**config.mk**
```make
export PLATFORM = asap7
export DESIGN_NAME = imm_gen_block
export DESIGN_NICKNAME = d
export VERILOG_FILES = /design/src/rtl/imm_gen_pkg.sv /design/src/rtl/imm_sign_ext.sv /design/src/rtl/imm_gen_block.sv
export SDC_FILE = /design/constraint.sdc
export NUM_CORES = 1
export LEC_CHECK = 0
export ABC_CLOCK_PERIOD_IN_PS = 185
export BUFFER_PORTS_ARGS = -buffer_cell BUFx4_ASAP7_75t_R
export CORE_MARGIN = 1
export CORE_UTILIZATION = 45
export CORNER = TC
export CTS_CLUSTER_SIZE = 14
export DETAILED_ROUTE_END_ITERATION = 7
export GPL_TIMING_DRIVEN = 1
export PLACE_DENSITY = 0.76
export SLEW_MARGIN = 20
export SYNTH_ARGS = -nofsm -noshare
export SYNTH_HDL_FRONTEND = slang
export SYNTH_SLANG_ARGS = --single-unit
```
**constraint.sdc**
```tcl
# times in ps, capacitances in fF
create_clock -name clk -period 185 [get_ports clk]
set_clock_uncertainty 20 [all_clocks]
set_input_delay 18.5 -clock clk [delete_from_list [all_inputs] [get_ports clk]]
set_output_delay 18.5 -clock clk [all_outputs]
set_load 5 [all_outputs]
```
**src/rtl/imm_gen_pkg.sv**
```systemverilog
// -----------------------------------------------------------------------------
// imm_gen_pkg
// Shared constants for the immediate generator:
//   XLEN        - width of the generated immediate (32)
//   IMM_W       - width of the raw immediate field fed in (21)
//   *_FORMAT    - 3-bit immediate-format selector codes
// Optional feature macro used by this slice: IMM_GEN_J_FORMAT_EN
// -----------------------------------------------------------------------------
package imm_gen_pkg;

  localparam int XLEN  = 32;
  localparam int IMM_W = 21;

  localparam logic [2:0] I_S_FORMAT = 3'b001;
  localparam logic [2:0] J_FORMAT   = 3'b010;
  localparam logic [2:0] B_FORMAT   = 3'b011;
  localparam logic [2:0] U_FORMAT   = 3'b100;

endpackage : imm_gen_pkg

```
**src/rtl/imm_sign_ext.sv**
```systemverilog
// -----------------------------------------------------------------------------
// imm_sign_ext
// Purely combinational sign-extender: replicates the MSB of din_i up to
// OUT_W bits.
// Ports:
//   din_i  [IN_W-1:0]   value to extend, din_i[IN_W-1] is the sign
//   dout_o [OUT_W-1:0]  sign-extended result
// -----------------------------------------------------------------------------
module imm_sign_ext #(
  parameter int IN_W  = 12,
  parameter int OUT_W = 32
) (
  input  logic [IN_W-1:0]  din_i,
  output logic [OUT_W-1:0] dout_o
);

  assign dout_o = {{(OUT_W - IN_W){din_i[IN_W-1]}}, din_i};

endmodule : imm_sign_ext

```
**src/rtl/imm_gen_block.sv**
```systemverilog
// -----------------------------------------------------------------------------
// imm_gen_block
// Registered immediate generator. Each cycle the raw immediate field is
// decoded according to the format selector and the 32-bit result is
// registered, giving exactly one cycle of latency and one result per cycle.
// There is no valid/ready handshake: inputs are sampled on every rising edge
// and imm_out simply tracks them with a one-cycle lag.
//
// Ports:
//   clk      single clock, all state updates on the rising edge
//   rst      synchronous, active-high reset; clears imm_out
//   opcode   [2:0]       immediate-format selector (see imm_gen_pkg)
//   imm      [IMM_W-1:0] raw immediate field bits, already extracted
//   imm_out  [XLEN-1:0]  generated immediate, registered
//
// Optional feature macro: IMM_GEN_J_FORMAT_EN
//   defined   -> opcode J_FORMAT decodes a 21-bit jump offset
//   undefined -> opcode J_FORMAT falls to the default and yields zero
// -----------------------------------------------------------------------------
module imm_gen_block
  import imm_gen_pkg::*;
#(
  parameter int XLEN  = imm_gen_pkg::XLEN,
  parameter int IMM_W = imm_gen_pkg::IMM_W
) (
  input  logic             clk,
  input  logic             rst,
  input  logic [2:0]       opcode,
  input  logic [IMM_W-1:0] imm,
  output logic [XLEN-1:0]  imm_out
);

  // ---------------------------------------------------------------------------
  // Per-format candidate values
  // ---------------------------------------------------------------------------
  logic [XLEN-1:0] imm_i_s;
  logic [XLEN-1:0] imm_b;
  logic [XLEN-1:0] imm_u;

  // I/S: 12-bit signed immediate, bit 11 is the sign.
  imm_sign_ext #(
    .IN_W  (12),
    .OUT_W (XLEN)
  ) u_sext_i_s (
    .din_i  (imm[11:0]),
    .dout_o (imm_i_s)
  );

  // B: imm[11:0] are offset bits [12:1]; bit 0 of a branch offset is always 0.
  imm_sign_ext #(
    .IN_W  (13),
    .OUT_W (XLEN)
  ) u_sext_b (
    .din_i  ({imm[11:0], 1'b0}),
    .dout_o (imm_b)
  );

  // U: upper 20 bits, low 12 zero; no extension needed.
  assign imm_u = {imm[19:0], 12'b0};

`ifdef IMM_GEN_J_FORMAT_EN
  logic [XLEN-1:0] imm_j;

  // J: imm[19:0] are offset bits [20:1]; imm[19] is the sign.
  imm_sign_ext #(
    .IN_W  (21),
    .OUT_W (XLEN)
  ) u_sext_j (
    .din_i  ({imm[19:0], 1'b0}),
    .dout_o (imm_j)
  );
`endif

  // imm[20] is not consumed by any supported format.
  logic unused_imm_msb;
  assign unused_imm_msb = imm[20];

  // ---------------------------------------------------------------------------
  // Combinational decode
  // ---------------------------------------------------------------------------
  logic [XLEN-1:0] imm_out_d;
  logic [XLEN-1:0] imm_out_q;

  always_comb begin
    imm_out_d = '0;
    case (opcode)
      I_S_FORMAT: imm_out_d = imm_i_s;
      B_FORMAT:   imm_out_d = imm_b;
      U_FORMAT:   imm_out_d = imm_u;
`ifdef IMM_GEN_J_FORMAT_EN
      J_FORMAT:   imm_out_d = imm_j;
`endif
      default:    imm_out_d = '0;
    endcase
  end

  // ---------------------------------------------------------------------------
  // Output register; reset wins over any input and drops the in-flight result.
  // ---------------------------------------------------------------------------
  always_ff @(posedge clk) begin
    if (rst) begin
      imm_out_q <= '0;
    end else begin
      imm_out_q <= imm_out_d;
    end
  end

  assign imm_out = imm_out_q;

endmodule : imm_gen_block

```
* Word-level counts from Yosys, hierarchy flattened
Cells that the tools add are included.
** Operators by class
- Eq/ne operators :: 3
- Multiplexer cells :: 1
** Operator list (count)
- 32-bit one-hot mux with 3 select lines :: 1
- 3-bit by 1-bit == test with 1-bit output, second input constant :: 1
- 3-bit by 2-bit == test with 1-bit output, second input constant :: 1
- 3-bit == test, second input constant :: 1
** Word-level totals
- Bits of input ports :: 26
- Flip-flop bits (word level) :: 32
- Output and inout bits :: 32

* Longest topological paths before layout
Gate-level depths: netlist of run 1.
- Depth in word-level cells :: 2
- Depth in mapped cells :: 5
- Mapped depth without buffers :: 3

* Hierarchy
Synthesis of run 1 repeated with hierarchy kept, for this count alone.
** Unflattened totals
- Cell total of the unflattened synthesis :: 242
- Area, all modules :: 26.346 µm²
** By module, submodules not included
- imm_gen_block :: times used 1, seq. area each 9.331 µm², cells each 178, area each 21.680 µm²
- imm_sign_ext :: times used 2, seq. area each 0.000 µm², cells each 32, area each 2.333 µm²

* Worst setup path before layout of run 1
OpenSTA, ideal clock, no wires.
- Path type :: in2reg
- From :: in rst
- To :: reg imm_out_q[15], in the netlist imm_out[15]
- Library setup time :: 16.9 ps
- Setup slack :: 33.9 ps
- Cell stages on the path :: 5
- Buffers on the path :: 2
- Required time :: 148.1 ps
- Data arrival time :: 114.2 ps
- Cell sequence :: INVx2 AND4x1 BUFx6f BUFx12f AO21x2
** RTL lines
- from (decl) :: line imm_gen_block.sv:27 : input logic rst,
- to (signal assigned) :: line imm_gen_block.sv:104 : imm_out_q <= imm_out_d;
- to (decl) :: line imm_gen_block.sv:82 : logic [XLEN-1:0] imm_out_q;

* Worst setup path after layout of run 1
- From :: reg imm_out_q[25], in the netlist imm_out[25]
- To :: out imm_out[25]
** RTL lines
- to (decl) :: line imm_gen_block.sv:30 : output logic [XLEN-1:0] imm_out
No word-level cell between the ends.

==> flow_summary_export.csv, run 1 <==
group,metric,value,unit
cts,cts-root-buf,"BUFx2",
global_routing,grt_usage,6.78,%
critical_path,criticalPathCategory,"flop to primary output",
cts,clockBufferDepth,2,
die,rows,23,
synth,yosys_warnings,1,
synth,netlist_area,19.2,sq um
cts,cts_tree,"built",
route,ant_nets,0,
placed_design,place_area,25.9,sq um
route,drtIter0Drc,0,
power_and_ir_drop,p_leak,30.8,nW
sta,period_share,97.1,%
cells_and_area,drive_gt1_share,63.2,%
hold_path,hold_depth,3,
global_routing,grt_pass1_vias,1410,
die,core-area,40.2,sq um
cells_and_area,syn_to_final_growth,49.8,%
sta,clock.fmax,5570,MHz
global_routing,m4_usage,3.49,%
cells_and_area,nets,268,
hold_path,hp-class,"input port to flop",
hold_path,min_from,"imm[11]",
cells_and_area,multi_input_area,7.04,sq um
route,vias,1435,
critical_path,crit_fanout,1,
route,wire_per_inst,1.28,microns
sta,finalHoldViolCount,0,
power_and_ir_drop,powerDensity,14500,mW/mm^2
cells_and_area,layout.area.seq,9.33,sq um
die,die_w,8.53,microns
placed_design,io_buffers,56,
cells_and_area,n_fill_cell,203,
synth,postSynthCellCount,155,
hold_path,hold_end,"imm_out[23]",
sta,worstMarginPinSlew,41.4,ps
critical_path,critPathRequiredTime,147,ps
sta,timing.final.max_slew_violations,0,
sta,layout_min_cycle_time,180,ps
critical_path,arrival,141,ps
die,die_h,8.53,microns
synth,synth_top_cell_area_share,48.6,%
synth,ys_async_sr_fraction,0,%
synth,synth_most_common_cell,"AND2x2",
route,viasPerCell,4.98,
critical_path,crit_chain,"INVx1, BUFx4",
sta,tns,0,ps
die,pin_count,58,
route,totalWireLength,368,microns
critical_path,cp_num_buf_inv,2,
die,start_util,47.7,%
route,first_pass_iters,1,
sta,rsz0062_at_grt,"yes",
cells_and_area,postLayoutCoreUtil,71.4,%
cells_and_area,layout.cells.non_filler,288,
cells_and_area,postLayoutCellArea,28.7,sq um
critical_path,setup.worst_path.start_class,"flop",
power_and_ir_drop,ir_worst_vdd,5.64,mV
critical_path,cpPeakStageDelay,53,ps
cts,clk_pin_slew,28,ps
cells_and_area,n_antenna_cell,0,
placed_design,dp_hpwl,285,microns
critical_path,cp-startpoint,"imm_out[25]",
synth,synth_nets,181,
global_routing,grt_util_m2,11.1,%
critical_path,worst_setup_path_end_kind,"primary output",
synth,synth_seq_area_share,48.6,%
global_routing,grt_max_degree,20,
cts,clock_sinks,32,
status,outcome,"complete, no violations",
synth,syn-mean-instance-area,0.124,sq um
sta,max_slew_margin,87.1,%
global_routing,grt_pass1_wl,583,microns
synth,yosysTopAreaCell,"DFFHQNx1",
synth,ys.flop_type,"DFFHQNx1",
global_routing,grt_busiest_layer,"M3",
placed_design,place.gp.congestion,0.486,
cts,htreeDepth,2,
die,die_area,72.7,sq um
placed_design,placed_cells,257,
synth,yosys-top-cells-count,"41 x AND2x2, 32 x DFFHQNx1, 32 x INVx1",
sta,finalSetupViolCount,0,
critical_path,path_delay_family,"flip-flops",
run,drv_cap,0,
global_routing,grt_overflow,0,
synth,synth_area_leaders,"DFFHQNx1 49%, AND2x2 19%, AO21x1 8.7%",
cts,cts_buffers,5,
global_routing,grtUsagem3,13.3,%
cells_and_area,largest_reg_flops,32,
synth,ys_ff_latch,32,
synth,yosysUniqueCellTypes,13,
critical_path,critPathSlowestCell,"DFFHQNx1",
route,drc,0,
[how the worst max path moves through the flow]
stage	slack, ps	endpoint	cells past startpoint
after floorplan	34	imm_out[15]	5
after global placement	13	imm_out[12]	5
after detailed placement	10	imm_out[29]	5
after CTS	0.2	imm_out[23]	2
after global routing	-1	imm_out[26]	2
final	5	imm_out[25]	2
[metrics by stage]
stage               power, mW  hold slack [ps]  setup slack [ps]
detailed placement      0.304             27.8              9.87
global placement        0.303             28.3              12.7
floorplan               0.273             1.07              33.9
CTS                     0.416             5.08             0.153
finish                  0.416             6.48              5.31
global route            0.428             3.15             -1.12
[where the power goes]
group | total [mW] | internal [mW] | leakage, nW | switching [mW]
Clock | 0.111 | 0.0471 | 0.614 | 0.0638
Sequential | 0.214 | 0.212 | 7.11 | 0.00194
Combinational | 0.0913 | 0.0521 | 23.0 | 0.0392
[routing by layer]
metal	share of wire [%]	routed length (microns)	vias to the layer above
M1	-	-	632
M2	30	112	692
M3	48	175	78
M4	11	39	33
M5	11	41	0
M6	0	0	0
M7	0	0	-
[cells in the final DEF, fill, tap and decap left out, types with 4 or more instances in the layout]
cell type	instances
BUFx2	29
BUFx3	8
AO21x1	19
BUFx4	27
AO21x2	10
AND3x1	4
INVx2	4
INVx1	32
AND2x2	41
BUFx4f	29
DFFHQNx1	32
[cell type report]
| class | instances | share of cell area, % |
|---|---|---|
| clock buffers | 7 | 2.08 |
| flip-flops and latches | 32 | 32.5 |
| repair buffers | 89 | 30.6 |
| inverters | 36 | 5.68 |
| well taps | 46 | 4.67 |
| multi-input cells | 78 | 24.5 |
[cells by family after synthesis]
kind of cell           count (synthesis)  synth area share, %
DFF                                   32                 48.6
buffers and inverters                 45                 14.7
and+or+nand+nor                       47                 21.6
AOI/OAI and AO/OA                     31                 15.1
[what timing repair did]
action / CTS / global route
gates resized for setup: 1 / 30
hold buffers: 24 / 0
setup buffers: 0 / 0
endpoints found under the hold margin: 32 / 0
pin swaps: 0 / 0
setup endpoints to repair: 1 / 29
(Power assumes the default switching activity.)
==> run 2, diff against run 1 <==
SETUP_SLACK_MARGIN = 50.0   (was default)
==> run 2 against run 1 <==
Against the previous run:
- design area up 4.3%
- clock power about the same
- non-clock buffer count down 2
- clock-buffer cell count unchanged
- power rose by 2.2%
- global-route usage grew 0.62 points
- largest cell class is now buffers
- highest routed layer unchanged
- combinational power grew 8.0%
- hold slack worse by 0.59 ps
- via count up 3.0%
==> flow_summary_export.csv, run 2 (synthesis gave the netlist of run 1 again) <==
group,metric,value,unit
route,ant_nets,0,
cts,cts_buffers,5,
critical_path,worst_setup_path_end_kind,"primary output",
cells_and_area,syn_to_final_growth,56.2,%
sta,max_slew_margin,76.0,%
sta,clock.fmax,5540,MHz
sta,worstMarginPinSlew,76.7,ps
sta,finalSetupViolCount,0,
critical_path,setup.worst_path.start_class,"flop",
sta,layout_min_cycle_time,180,ps
global_routing,grt_overflow,0,
power_and_ir_drop,p_leak,34.5,nW
sta,finalHoldViolCount,0,
cells_and_area,nets,266,
global_routing,grt_usage,7.40,%
critical_path,crit_fanout,1,
route,wl_m2,126,microns
placed_design,dp_hpwl,296,microns
cells_and_area,drive_gt1_share,62.9,%
power_and_ir_drop,ir_worst_vdd,4.90,mV
cts,postCtsSetupRepairBufs,0,
sta,period_share,97.5,%
die,start_util,47.7,%
die,die_area,72.7,sq um
placed_design,placed_cells,254,
cts,clk_pin_slew,30,ps
cells_and_area,mostFrequentLayoutCells,"41 x AND2x2, 35 x BUFx6f, 32 x INVx1, 32 x DFFHQNx1, 30 x BUFx2",
route,drtIter0Drc,32,
sta,tns,0,ps
global_routing,grt_max_degree,19,
cts,cts-root-buf,"BUFx2",
route,drc,0,
die,die_w,8.53,microns
power_and_ir_drop,power.total,0.426,mW
cts,clockBufferDepth,2,
sta,timing.final.max_slew_violations,0,
global_routing,m4_usage,3.96,%
global_routing,grt_util_m2,12.4,%
cts,htreeDepth,2,
cts,cts_tree,"built",
cells_and_area,layout.cells.non_filler,286,
cells_and_area,final_common_cell,"AND2x2",
die,core-area,40.2,sq um
route,wl_m3,196,microns
hold_path,hold_depth,4,
route,viasPerCell,5.17,
run,drv_cap,0,
global_routing,grt_pass1_vias,1536,
critical_path,critPathRequiredTime,147,ps
die,pin_count,58,
cells_and_area,n_fill_cell,193,
route,wire_per_inst,1.38,microns
global_routing,grt_pass1_wl,642,microns
cts,clock_sinks,32,
power_and_ir_drop,powerDensity,14200,mW/mm^2
route,wl_m4,40,microns
critical_path,criticalPathCategory,"flop to primary output",
route,vias,1478,
die,rows,23,
route,totalWireLength,395,microns
sta,rsz0062_at_grt,"yes",
route,first_pass_iters,2,
critical_path,arrival,142,ps
hold_path,hp-class,"input port to flop",
global_routing,grtUsagem3,15.6,%
global_routing,grt_busiest_layer,"M3",
cells_and_area,n_antenna_cell,0,
status,outcome,"complete, no violations",
die,die_h,8.53,microns
cells_and_area,largest_reg_flops,32,
placed_design,place.gp.congestion,0.505,
placed_design,io_buffers,56,
-- run 2: cell type report --
class | instances | area [sq um] | area share, %
timing repair buffer | 87 | 9.64 | 32.2
sequential | 32 | 9.33 | 31.1
multi-input combinational | 78 | 7.04 | 23.5
inverter | 36 | 2.01 | 6.72
tap | 46 | 1.34 | 4.48
clock buffer | 7 | 0.598 | 2.00
-- run 2: what timing repair did --
item                                   4_1_cts  5_1_grt
setup endpoints to repair                   32       32
endpoints found under the hold margin       32        5
gates resized for setup                     64        0
hold buffers                                23        2
gates cloned                                 0        0
-- run 2: critical path: stages (launching register included) --
cell and delay, ps:
DFFHQNx1 55, INVx1 15, BUFx6f 21
-- run 2: metrics by stage --
step | hold slack, ps | cell area [sq um] | setup slack (ps) | utilization [%]
floorplan | 1.07 | 19.6 | 39.9 | -
global placement | 27.4 | 26.1 | 3.37 | 65.0
detailed placement | 27.6 | 26.1 | 1.20 | 65.0
CTS | 1.14 | 29.8 | 5.97 | 74.1
global route | 3.17 | 30.0 | -1.91 | 74.5
finish | 5.89 | 30.0 | 4.55 | 74.5
-- run 2: power by group --
group | total [mW] | switching [mW] | internal, mW
combinational | 0.0986 | 0.0414 | 0.0571
clock | 0.113 | 0.0657 | 0.0472
sequential | 0.214 | 0.00206 | 0.212
-- run 2: final timing paths --
path              startpoint     endpoint  slack [ps]
setup / recovery  imm_out[1]   imm_out[1]           5
hold / removal       imm[16]  imm_out[28]           6
-- run 2: per-layer routing --
layer / up-vias / share of wire, %
M6: 0 / 0
M4: 33 / 10
M3: 75 / 50
M2: 742 / 32
M7: - / 0
M1: 628 / -
M5: 0 / 8.1
==> run 3, diff against run 2 <==
ABC_CLOCK_PERIOD_IN_PS = 190   (was 185)
clock period = 190 ps   (was 185 ps; I/O delays follow)
==> run 3 against run 2 <==
Against the previous run:
- power decreased by 1.9%
- flip-flop and latch count stayed put
- first-iteration DRC count decreased by 84%
- clock-buffer cell count did not move
- core utilization fell by 0.80 points
- wire length is 7.1% lower
- design area is 1.1% lower
- global-route usage decreased by 0.52 points
- worst setup slack improved by 6.0 ps
- highest routed layer unchanged
==> flow_summary_export.csv, run 3 (synthesis gave the netlist of run 1 again) <==
group,metric,value,unit
status,outcome,"complete, no violations",
cells_and_area,nets,262,
power_and_ir_drop,p_sw,0.103,mW
die,die_h,8.53,microns
cts,htreeDepth,2,
route,wl_m3,183,microns
critical_path,crit_fanout,1,
cells_and_area,largest_reg_flops,32,
global_routing,grt_max_degree,20,
cts,clk_pin_slew,30,ps
cells_and_area,mostFrequentLayoutCells,"41 x AND2x2, 34 x BUFx6f, 32 x INVx1, 32 x DFFHQNx1, 28 x BUFx2",
placed_design,io_buffers,56,
placed_design,place.gp.congestion,0.491,
global_routing,grt_overflow,0,
sta,worstMarginPinSlew,77.3,ps
route,ant_nets,0,
power_and_ir_drop,seqPwrFrac,49.9,%
die,die_w,8.53,microns
cells_and_area,drive_gt1_share,62.3,%
critical_path,path_depth,2,
cts,cts_tree,"built",
route,drc,0,
cells_and_area,multi_input_area,7.04,sq um
global_routing,grt_pass1_wl,599,microns
critical_path,worst_setup_path_end_kind,"primary output",
cells_and_area,syn_to_final_growth,54.5,%
power_and_ir_drop,pwr-share-clk,27.6,%
route,viasPerCell,5.23,
critical_path,cpPeakStageDelay,55,ps
sta,finalSetupViolCount,0,
die,pin_count,58,
sta,clock.fmax,5570,MHz
sta,finalHoldViolCount,0,
cells_and_area,layout.area.seq,9.33,sq um
power_and_ir_drop,p_leak,34.1,nW
critical_path,path_delay_family,"flip-flops",
route,wire_per_inst,1.30,microns
route,drtIter0Drc,5,
power_and_ir_drop,power.total,0.418,mW
die,rows,23,
power_and_ir_drop,pwr-share-comb,22.5,%
die,core-area,40.2,sq um
sta,rsz0062_at_grt,"yes",
sta,timing.final.max_slew_violations,0,
cts,cts-root-buf,"BUFx2",
sta,layout_min_cycle_time,179,ps
sta,max_slew_margin,75.8,%
die,die_area,72.7,sq um
critical_path,critPathSlowestCell,"DFFHQNx1",
cells_and_area,n_fill_cell,222,
placed_design,dp_hpwl,275,microns
critical_path,critPathRequiredTime,151,ps
route,vias,1475,
cts,clock_sinks,32,
sta,period_share,94.4,%
cells_and_area,final_common_cell,"AND2x2",
hold_path,hold_depth,4,
power_and_ir_drop,powerDensity,14100,mW/mm^2
hold_path,hp-class,"input port to flop",
route,wl_m2,114,microns
global_routing,grt_usage,6.88,%
power_and_ir_drop,swShare,24.6,%
critical_path,crit_chain,"INVx1, BUFx6f",
cts,clockBufferDepth,2,
route,first_pass_iters,2,
route,totalWireLength,367,microns
die,start_util,47.7,%
global_routing,grt_pass1_vias,1520,
critical_path,setup.worst_path.start_class,"flop",
cts,cts_buffers,5,
power_and_ir_drop,p_int,0.315,mW
sta,tns,0,ps
run,drv_cap,0,
power_and_ir_drop,ir_worst_vdd,5.19,mV
cells_and_area,n_antenna_cell,0,
critical_path,cp_num_buf_inv,2,
critical_path,arrival,140,ps
route,wl_m4,43,microns
critical_path,criticalPathCategory,"flop to primary output",
run 3: cell count changes in the layout (fill, tap and decap cells not counted), sizes merged:
| cell | previous run | this run |
|---|---|---|
| BUF | 94 | 90 |
run 3: final timing paths:
| check | startpoint | end | slack [ps] |
|---|---|---|---|
| worst min-delay path | imm[0] | imm_out[0] | 6 |
| worst max-delay path | imm_out[26] | imm_out[26] | 11 |
run 3: per-layer routing:
| metal | part of all wire, % | GRT usage, % |
|---|---|---|
| M3 | 50 | 14.4 |
| M4 | 12 | 4.14 |
| M2 | 31 | 11.5 |
| M5 | 7.1 | 3.78 |
| M7 | 0 | 0 |
| M6 | 0 | 0 |
run 3: cell type report:
class	instances	area share, %
Clock buffer	7	2.16
Inverter	36	6.79
Multi-Input combinational cell	78	23.8
Sequential cell	32	31.5
Tap cell	46	4.53
Timing Repair Buffer	83	31.3
run 3: worst min-delay path, stage by stage:
cell	delay [ps]
BUFx2	15
BUFx4	24
BUFx2	18
AND3x1	14
run 3: repair_timing:
item	4_1_cts	5_1_grt
setup buffers	0	0
setup endpoints to repair	32	32
pin swaps	0	0
hold buffers	22	0
gates resized for setup	64	0
endpoints found under the hold margin	32	0
run 3: power by group through the flow:
stage,combinational [mW],sequential (mW),clock (mW)
after detailed placement,0.0797,0.217,0
after global placement,0.0789,0.217,0
after CTS,0.0942,0.209,0.116
after global routing,0.0972,0.209,0.122
after floorplan,0.0495,0.217,0
final,0.0939,0.208,0.115
run 3: through the flow:
stage	std cells	worst slack (ps)	util (%)	hold slack (ps)	area (sq um)
2_1_floorplan	155	44.4	-	1.57	19.6
3_3_place_gp	253	7.15	64.6	28.3	26.0
3_5_place_dp	253	5.68	64.6	28.0	26.0
4_1_cts	282	9.92	73.7	4.47	29.6
5_1_grt	282	3.82	73.7	3.05	29.6
6_report	282	10.6	73.7	5.63	29.6
